### src/rtl/mem_port_arbiter_if.sv
// Signal bundle between the fetch requester, the load/store requester, the arbiter and the unified memory.
// Latency: none, wires only.
// Backpressure: req/done handshakes per requester; mem_ready stalls the memory side.
//
// Port summary (directions as seen by the arbiter through the master modport):
//   fetch : if_req, if_addr in; if_done, if_rdata out
//   data  : d_req, d_we, d_addr, d_wdata, d_be in; d_done, d_rdata out
//   memory: mem_req, mem_we, mem_addr, mem_wdata, mem_be out; mem_ready, mem_rdata in
//   status: bus_err out (pulses with a done when an access timed out)
interface mem_port_arbiter_if #(
    parameter int WIDTH = 32
);
    logic             if_req;
    logic [WIDTH-1:0] if_addr;
    logic             if_done;
    logic [WIDTH-1:0] if_rdata;

    logic             d_req;
    logic             d_we;
    logic [WIDTH-1:0] d_addr;
    logic [WIDTH-1:0] d_wdata;
    logic [3:0]       d_be;
    logic             d_done;
    logic [WIDTH-1:0] d_rdata;

    logic             mem_req;
    logic             mem_we;
    logic [WIDTH-1:0] mem_addr;
    logic [WIDTH-1:0] mem_wdata;
    logic [3:0]       mem_be;
    logic             mem_ready;
    logic [WIDTH-1:0] mem_rdata;

    logic             bus_err;

    // Arbiter side: serves both requesters and masters the memory port.
    modport master (
        input  if_req, if_addr, d_req, d_we, d_addr, d_wdata, d_be, mem_ready, mem_rdata,
        output if_done, if_rdata, d_done, d_rdata,
        output mem_req, mem_we, mem_addr, mem_wdata, mem_be, bus_err
    );

    // Environment side: requesters plus memory.
    modport slave (
        output if_req, if_addr, d_req, d_we, d_addr, d_wdata, d_be, mem_ready, mem_rdata,
        input  if_done, if_rdata, d_done, d_rdata,
        input  mem_req, mem_we, mem_addr, mem_wdata, mem_be, bus_err
    );
endinterface

### src/rtl/mem_port_arbiter.sv
// Shares one memory port between instruction fetch and load/store; data has priority, fetch is protected by a run limiter.
// Latency: grant 1 cycle after req, done 1 cycle after mem_ready (min req-to-done 2 cycles, max 1 access per 2 cycles).
// Backpressure: requesters hold req until done; mem_ready low holds the granted access on the port.
//
// Ports: clk, rst (async, active-high) plus bus (mem_port_arbiter_if.master):
//   fetch/data request+done+rdata, memory req/we/addr/wdata/be/ready/rdata, bus_err.
// Optional build macro ARB_TIMEOUT_EN: abandons an access after TIMEOUT_CYCLES access
//   cycles without mem_ready, pulsing the matching done with bus_err and zero read data.
module mem_port_arbiter #(
    parameter int WIDTH          = 32,
    parameter int MAX_RUN        = 4,
    parameter int TIMEOUT_CYCLES = 64
) (
    input logic                 clk,
    input logic                 rst,
    mem_port_arbiter_if.master  bus
);
    localparam int RUN_W = $clog2(MAX_RUN + 1);

    typedef enum logic [1:0] {
        IDLE  = 2'd0,
        DATA  = 2'd1,
        FETCH = 2'd2
    } state_t;

    state_t           state_q, state_d;
    logic [RUN_W-1:0] run_cnt_q, run_cnt_d;
    logic             if_done_q, if_done_d;
    logic             d_done_q, d_done_d;
    logic [WIDTH-1:0] if_rdata_q, if_rdata_d;
    logic [WIDTH-1:0] d_rdata_q, d_rdata_d;

    logic             d_elig, f_elig, take_data, access_end;

    logic             mem_req, mem_we;
    logic [WIDTH-1:0] mem_addr, mem_wdata;
    logic [3:0]       mem_be;

`ifdef ARB_TIMEOUT_EN
    localparam int TO_W = $clog2(TIMEOUT_CYCLES + 1);
    logic [TO_W-1:0]  to_cnt_q, to_cnt_d;
    logic             bus_err_q, bus_err_d;
    logic             access_err;
`endif

    // Memory port follows whoever owns the current access; all zero when idle.
    always_comb begin
        mem_req   = 1'b0;
        mem_we    = 1'b0;
        mem_addr  = '0;
        mem_wdata = '0;
        mem_be    = 4'h0;
        case (state_q)
            DATA: begin
                mem_req   = 1'b1;
                mem_we    = bus.d_we;
                mem_addr  = bus.d_addr;
                mem_wdata = bus.d_wdata;
                mem_be    = bus.d_be;
            end
            FETCH: begin
                mem_req   = 1'b1;
                mem_addr  = bus.if_addr;
                mem_be    = 4'hF;
            end
            default: ;
        endcase
    end

    always_comb begin
        state_d    = state_q;
        run_cnt_d  = run_cnt_q;
        if_done_d  = 1'b0;
        d_done_d   = 1'b0;
        if_rdata_d = if_rdata_q;
        d_rdata_d  = d_rdata_q;
        access_end = 1'b0;
`ifdef ARB_TIMEOUT_EN
        to_cnt_d   = to_cnt_q;
        bus_err_d  = 1'b0;
        access_err = 1'b0;
`endif
        // A requester whose done is showing still holds req this cycle;
        // it must not be granted again for the same request.
        d_elig    = bus.d_req & ~d_done_q;
        f_elig    = bus.if_req & ~if_done_q;
        take_data = d_elig & (~f_elig | (run_cnt_q < RUN_W'(MAX_RUN)));

        case (state_q)
            IDLE: begin
                if (take_data) begin
                    state_d = DATA;
                    // Count data grants that made a waiting fetch lose.
                    if (!f_elig)
                        run_cnt_d = '0;
                    else if (run_cnt_q != RUN_W'(MAX_RUN))
                        run_cnt_d = run_cnt_q + RUN_W'(1);
`ifdef ARB_TIMEOUT_EN
                    to_cnt_d = '0;
`endif
                end else if (f_elig) begin
                    state_d   = FETCH;
                    run_cnt_d = '0;
`ifdef ARB_TIMEOUT_EN
                    to_cnt_d = '0;
`endif
                end
            end
            DATA, FETCH: begin
                access_end = bus.mem_ready;
`ifdef ARB_TIMEOUT_EN
                if (!bus.mem_ready) begin
                    if (to_cnt_q == TO_W'(TIMEOUT_CYCLES - 1)) begin
                        access_end = 1'b1;
                        access_err = 1'b1;
                    end else begin
                        to_cnt_d = to_cnt_q + TO_W'(1);
                    end
                end
`endif
                if (access_end) begin
                    state_d = IDLE;
                    if (state_q == DATA) begin
                        d_done_d = 1'b1;
                        if (!bus.d_we)
                            d_rdata_d = bus.mem_rdata;
                    end else begin
                        if_done_d  = 1'b1;
                        if_rdata_d = bus.mem_rdata;
                    end
`ifdef ARB_TIMEOUT_EN
                    bus_err_d = access_err;
                    if (access_err) begin
                        if (state_q == DATA) begin
                            if (!bus.d_we)
                                d_rdata_d = '0;
                        end else begin
                            if_rdata_d = '0;
                        end
                    end
`endif
                end
            end
            default: state_d = IDLE;
        endcase
    end

    always_ff @(posedge clk or posedge rst) begin
        if (rst) begin
            state_q    <= IDLE;
            run_cnt_q  <= '0;
            if_done_q  <= 1'b0;
            d_done_q   <= 1'b0;
            if_rdata_q <= '0;
            d_rdata_q  <= '0;
`ifdef ARB_TIMEOUT_EN
            to_cnt_q   <= '0;
            bus_err_q  <= 1'b0;
`endif
        end else begin
            state_q    <= state_d;
            run_cnt_q  <= run_cnt_d;
            if_done_q  <= if_done_d;
            d_done_q   <= d_done_d;
            if_rdata_q <= if_rdata_d;
            d_rdata_q  <= d_rdata_d;
`ifdef ARB_TIMEOUT_EN
            to_cnt_q   <= to_cnt_d;
            bus_err_q  <= bus_err_d;
`endif
        end
    end

    assign bus.mem_req   = mem_req;
    assign bus.mem_we    = mem_we;
    assign bus.mem_addr  = mem_addr;
    assign bus.mem_wdata = mem_wdata;
    assign bus.mem_be    = mem_be;
    assign bus.if_done   = if_done_q;
    assign bus.if_rdata  = if_rdata_q;
    assign bus.d_done    = d_done_q;
    assign bus.d_rdata   = d_rdata_q;
`ifdef ARB_TIMEOUT_EN
    assign bus.bus_err   = bus_err_q;
`else
    assign bus.bus_err   = 1'b0;
`endif
endmodule

### src/flat_wrapper.sv
// flat-port wrapper written by rule: the top's interface ports become plain ports
module mem_port_arbiter_flat 
#(
    parameter int WIDTH          = 32,
    parameter int MAX_RUN        = 4,
    parameter int TIMEOUT_CYCLES = 64
)
  (clk, rst, bus_if_req, bus_if_addr, bus_d_req, bus_d_we, bus_d_addr, bus_d_wdata, bus_d_be, bus_mem_ready, bus_mem_rdata, bus_if_done, bus_if_rdata, bus_d_done, bus_d_rdata, bus_mem_req, bus_mem_we, bus_mem_addr, bus_mem_wdata, bus_mem_be, bus_bus_err);
  mem_port_arbiter_if #(.WIDTH(WIDTH)) bus_i ();
  input logic clk;
  input logic rst;
  input wire logic [$bits(bus_i.if_req)-1:0] bus_if_req;
  input wire logic [$bits(bus_i.if_addr)-1:0] bus_if_addr;
  input wire logic [$bits(bus_i.d_req)-1:0] bus_d_req;
  input wire logic [$bits(bus_i.d_we)-1:0] bus_d_we;
  input wire logic [$bits(bus_i.d_addr)-1:0] bus_d_addr;
  input wire logic [$bits(bus_i.d_wdata)-1:0] bus_d_wdata;
  input wire logic [$bits(bus_i.d_be)-1:0] bus_d_be;
  input wire logic [$bits(bus_i.mem_ready)-1:0] bus_mem_ready;
  input wire logic [$bits(bus_i.mem_rdata)-1:0] bus_mem_rdata;
  output wire logic [$bits(bus_i.if_done)-1:0] bus_if_done;
  output wire logic [$bits(bus_i.if_rdata)-1:0] bus_if_rdata;
  output wire logic [$bits(bus_i.d_done)-1:0] bus_d_done;
  output wire logic [$bits(bus_i.d_rdata)-1:0] bus_d_rdata;
  output wire logic [$bits(bus_i.mem_req)-1:0] bus_mem_req;
  output wire logic [$bits(bus_i.mem_we)-1:0] bus_mem_we;
  output wire logic [$bits(bus_i.mem_addr)-1:0] bus_mem_addr;
  output wire logic [$bits(bus_i.mem_wdata)-1:0] bus_mem_wdata;
  output wire logic [$bits(bus_i.mem_be)-1:0] bus_mem_be;
  output wire logic [$bits(bus_i.bus_err)-1:0] bus_bus_err;
  assign bus_i.if_req = bus_if_req;
  assign bus_i.if_addr = bus_if_addr;
  assign bus_i.d_req = bus_d_req;
  assign bus_i.d_we = bus_d_we;
  assign bus_i.d_addr = bus_d_addr;
  assign bus_i.d_wdata = bus_d_wdata;
  assign bus_i.d_be = bus_d_be;
  assign bus_i.mem_ready = bus_mem_ready;
  assign bus_i.mem_rdata = bus_mem_rdata;
  assign bus_if_done = bus_i.if_done;
  assign bus_if_rdata = bus_i.if_rdata;
  assign bus_d_done = bus_i.d_done;
  assign bus_d_rdata = bus_i.d_rdata;
  assign bus_mem_req = bus_i.mem_req;
  assign bus_mem_we = bus_i.mem_we;
  assign bus_mem_addr = bus_i.mem_addr;
  assign bus_mem_wdata = bus_i.mem_wdata;
  assign bus_mem_be = bus_i.mem_be;
  assign bus_bus_err = bus_i.bus_err;
  mem_port_arbiter #(.WIDTH(WIDTH), .MAX_RUN(MAX_RUN), .TIMEOUT_CYCLES(TIMEOUT_CYCLES)) u_core (.clk(clk), .rst(rst), .bus(bus_i));
endmodule
### config.mk
export PLATFORM = ihp-sg13g2
export DESIGN_NAME = mem_port_arbiter_flat
export DESIGN_NICKNAME = d
export VERILOG_FILES = /design/src/rtl/mem_port_arbiter_if.sv /design/src/rtl/mem_port_arbiter.sv /design/src/flat_wrapper.sv
export SDC_FILE = /design/constraint.sdc
export NUM_CORES = 1
export LEC_CHECK = 0
export BUFFER_PORTS_ARGS = -buffer_cell sg13g2_buf_2
export CAP_MARGIN = 20
export CORE_UTILIZATION = 25
export DETAILED_ROUTE_END_ITERATION = 10
export GPL_TIMING_DRIVEN = 0
export PLACE_DENSITY = 0.65
export SLEW_MARGIN = 25
export SYNTH_ARGS = -nofsm -noshare
export SYNTH_HDL_FRONTEND = slang
export SYNTH_SLANG_ARGS = --single-unit
export TNS_END_PERCENT = 5
### constraint.sdc
create_clock -name clk -period 1.5 [get_ports clk]
set_input_delay 0 -clock clk [delete_from_list [all_inputs] [get_ports clk]]
set_output_delay 0 -clock clk [all_outputs]
set_load 0.005 [all_outputs]
==> metrics.csv <==
metric;value;unit
grt_usage;0.0718;
num_vias;3333;
max_slew_margin;0.881;
io_pins;275;
stdcell_count;650;
fmax;717;MHz
rows;40;
dp_hpwl;16800;um
initial_core_util;0.259;
drv_fanout;1;
route.metal4.wl;367;um
layout.nets;781;
io_buffers;273;
synth_nets;426;
ys_seq_elements;71;
areaGrowthSynthToFinish;66.9;%
routed_wl;20100;um
grt_pass1_wl;28800;um
p_leak;926;nW
hold_depth;4;
cts_setup_buffers;0;
min_period;1390;ps
grt_max_degree;17;
hold_viol_final;0;
path_delay_family;buffers and inverters;
maxCapViolations;0;
finalMaxSlewViolations;0;
layout_common_cells;282 x buf_2, 71 x dfrbpq_1, 66 x mux2_1;
total_power;9.36;mW
wl_metal3;8490;um
dp.cells;590;
dr.pass1.iters;4;
peakVddDrop;11900;uV
die_area;0.0365;sq mm
regToRegStartpoint;u_core.state_q[0]$_DFFE_PP0P_;
skew;4.94;ps
worst-path-buf-inv;6;
reg2regPathDepth;9;
clock_latency;290;ps
final_area;0.0102;sq mm
drive_gt1_frac;0.480;
tightest_slew;298;ps
setup.worst_path.start_class;flip-flop;
drt_iter0_drc;113;
syn_area;0.00609;sq mm
placed_area;0.00878;sq mm
clock-sinks;71;
syn_inst;288;
drc_errors;0;
violations;max-fanout violations;
rsz0062_at_grt;false;
end_kind;output port;
grt_pass1_vias;3610;
antenna_found_initial;0;
seq_area_frac_synth;0.571;
critPathMaxFanout;8;
clk_pin_slew;30;ps
die_height;191;um
max_stage_delay;220;ps
drt-metal2-wl;11200;um
htreeDepth;4;
layout_commonest_cell;buf_2;
critPathRequiredTime;1500;ps
hp-start;bus_d_req;
p_per_area;921;mW/mm^2
syn_avg_cell_area;21.2;sq um
worst_hold_path_type;input port to flip-flop;
core;0.0235;sq mm
root_buffer;buf_8;
crit_chain;nor2b_2 > buf_1 > buf_2 > buf_1 > buf_4 > a22oi_1 > inv_1 > buf_2;
avgRoutedWirePerCell;30.9;um
gp_congestion;0.560;
ant_nets;0;
numCtsBuffers;17;
ys_warn_count;1;
cts_tree;done;
die_w;191;um
slowest_stage;dfrbpq_1;
tap_cells;0;
setup_viol;0;
clockBufferDepth;2;
hold_end;u_core.state_q[0]$_DFFE_PP0P_;
worst-r2r-setup-slack;130;ps
viasPerCell;5.13;
totalNegativeSetupSlack;0;ps
diodes;0;
ys_types;21;
crit_type;flip-flop to output port;
fin_crit_sh;0.930;
r2r-end;u_core.bus.d_rdata[24]$_DFFE_PP0P_;
grt_remaining_overflow;0;
crit_arrival;1390;ps
outcome;finished with violations;
## worst min-delay path: stages
cell,delay [ps]
buf_2,60
nand2b_1,60
a21oi_1,40
a21o_1,110
## flip-flops by register name (all words and copies together) (netlist names)
signal,flops
u_core.bus.d_done,1
u_core.bus.d_rdata,32
u_core.bus.if_done,1
u_core.bus.if_rdata,32
u_core.run_cnt_q,3
u_core.state_q,2
## kinds of logic (layout without fill, tap and decap cells)
kind of cell / after synthesis / after routing / share of synthesized area
DFF: 71 / 71 / 0.571
muxes: 66 / 66 / 0.197
buffers and inverters: 54 / 416 / 0.0777
and+or+nand+nor: 53 / 53 / 0.0771
AOI/OAI and AO/OA: 43 / 43 / 0.0764
other: 1 / 1 / 0.00119
## report_power, final
part | internal (mW) | switching, mW
clock network | 1.61 | 0.657
logic | 1.77 | 1.21
registers | 3.80 | 0.317
## final cells by class
cell class	instances	area, sq um
Fill cell	1414	13300
Clock buffer	17	749
Tie cell	1	7.26
Timing Repair Buffer	336	3270
Buffer	20	288
Clock inverter	9	49.0
Multi-Input combinational cell	162	2140
Sequential cell	71	3480
Inverter	34	185
## worst max-delay path by stage
stage                                          to                          start  cells past startpoint  slack (ps)
2_1_floorplan         u_core.bus.d_done$_DFF_PP0_                            rst                      1          50
3_3_place_gp   u_core.bus.d_rdata[28]$_DFFE_PP0P_                            rst                      2        -420
3_5_place_dp   u_core.bus.d_rdata[24]$_DFFE_PP0P_  u_core.state_q[0]$_DFFE_PP0P_                      9        -100
4_1_cts                          bus_mem_addr[13]  u_core.state_q[1]$_DFFE_PP0P_                      8         -10
5_1_grt                          bus_mem_addr[18]  u_core.state_q[1]$_DFFE_PP0P_                      8           2
6_report                         bus_mem_addr[18]  u_core.state_q[1]$_DFFE_PP0P_                      8         110
## cells in the mapped netlist
master | instances | area (sq um)
mux2_1 | 66 | 1200
nand2b_1 | 1 | 9.07
nor2b_1 | 4 | 36.3
buf_8 | 1 | 23.6
nand2_1 | 7 | 50.8
buf_4 | 1 | 14.5
buf_1 | 12 | 87.1
or2_1 | 1 | 9.07
a21oi_1 | 1 | 9.07
nor2_1 | 3 | 21.8
nor2b_2 | 2 | 25.4
buf_2 | 3 | 27.2
inv_1 | 34 | 185
tielo | 1 | 7.26
buf_16 | 3 | 136
a22oi_1 | 32 | 347
a21o_1 | 5 | 63.5
o21ai_1 | 5 | 45.4
dfrbpq_1 | 71 | 3480
nand3_1 | 1 | 9.07
and2_1 | 34 | 308
## metal layers
| metal | GRT usage | vias to the layer above | share of wire |
|---|---|---|---|
| Metal1 | - | 1754 | - |
| Metal2 | 0.183 | 1524 | 0.56 |
| Metal3 | 0.111 | 55 | 0.42 |
| Metal4 | 0.000978 | 0 | 0.018 |
| Metal5 | 0 | - | 0 |
## through the flow
stage	util	setup slack (ps)	hold WS (ps)
global route	0.433	2.22	17.1
global placement	0.364	-422	189
detailed placement	0.373	-97.5	188
finish	0.433	105	20.1
floorplan	-	54.4	58.3
CTS	0.431	-10.9	8.30
## timing repair
action / 4_1_cts / 5_1_grt
endpoints found under the setup margin: 33 / 38
resized for setup: 6 / 10
hold buffers: 33 / 0
hold endpoints to repair: 67 / 0
cloned: 0 / 0
Power figures use the tool's default switching activity.
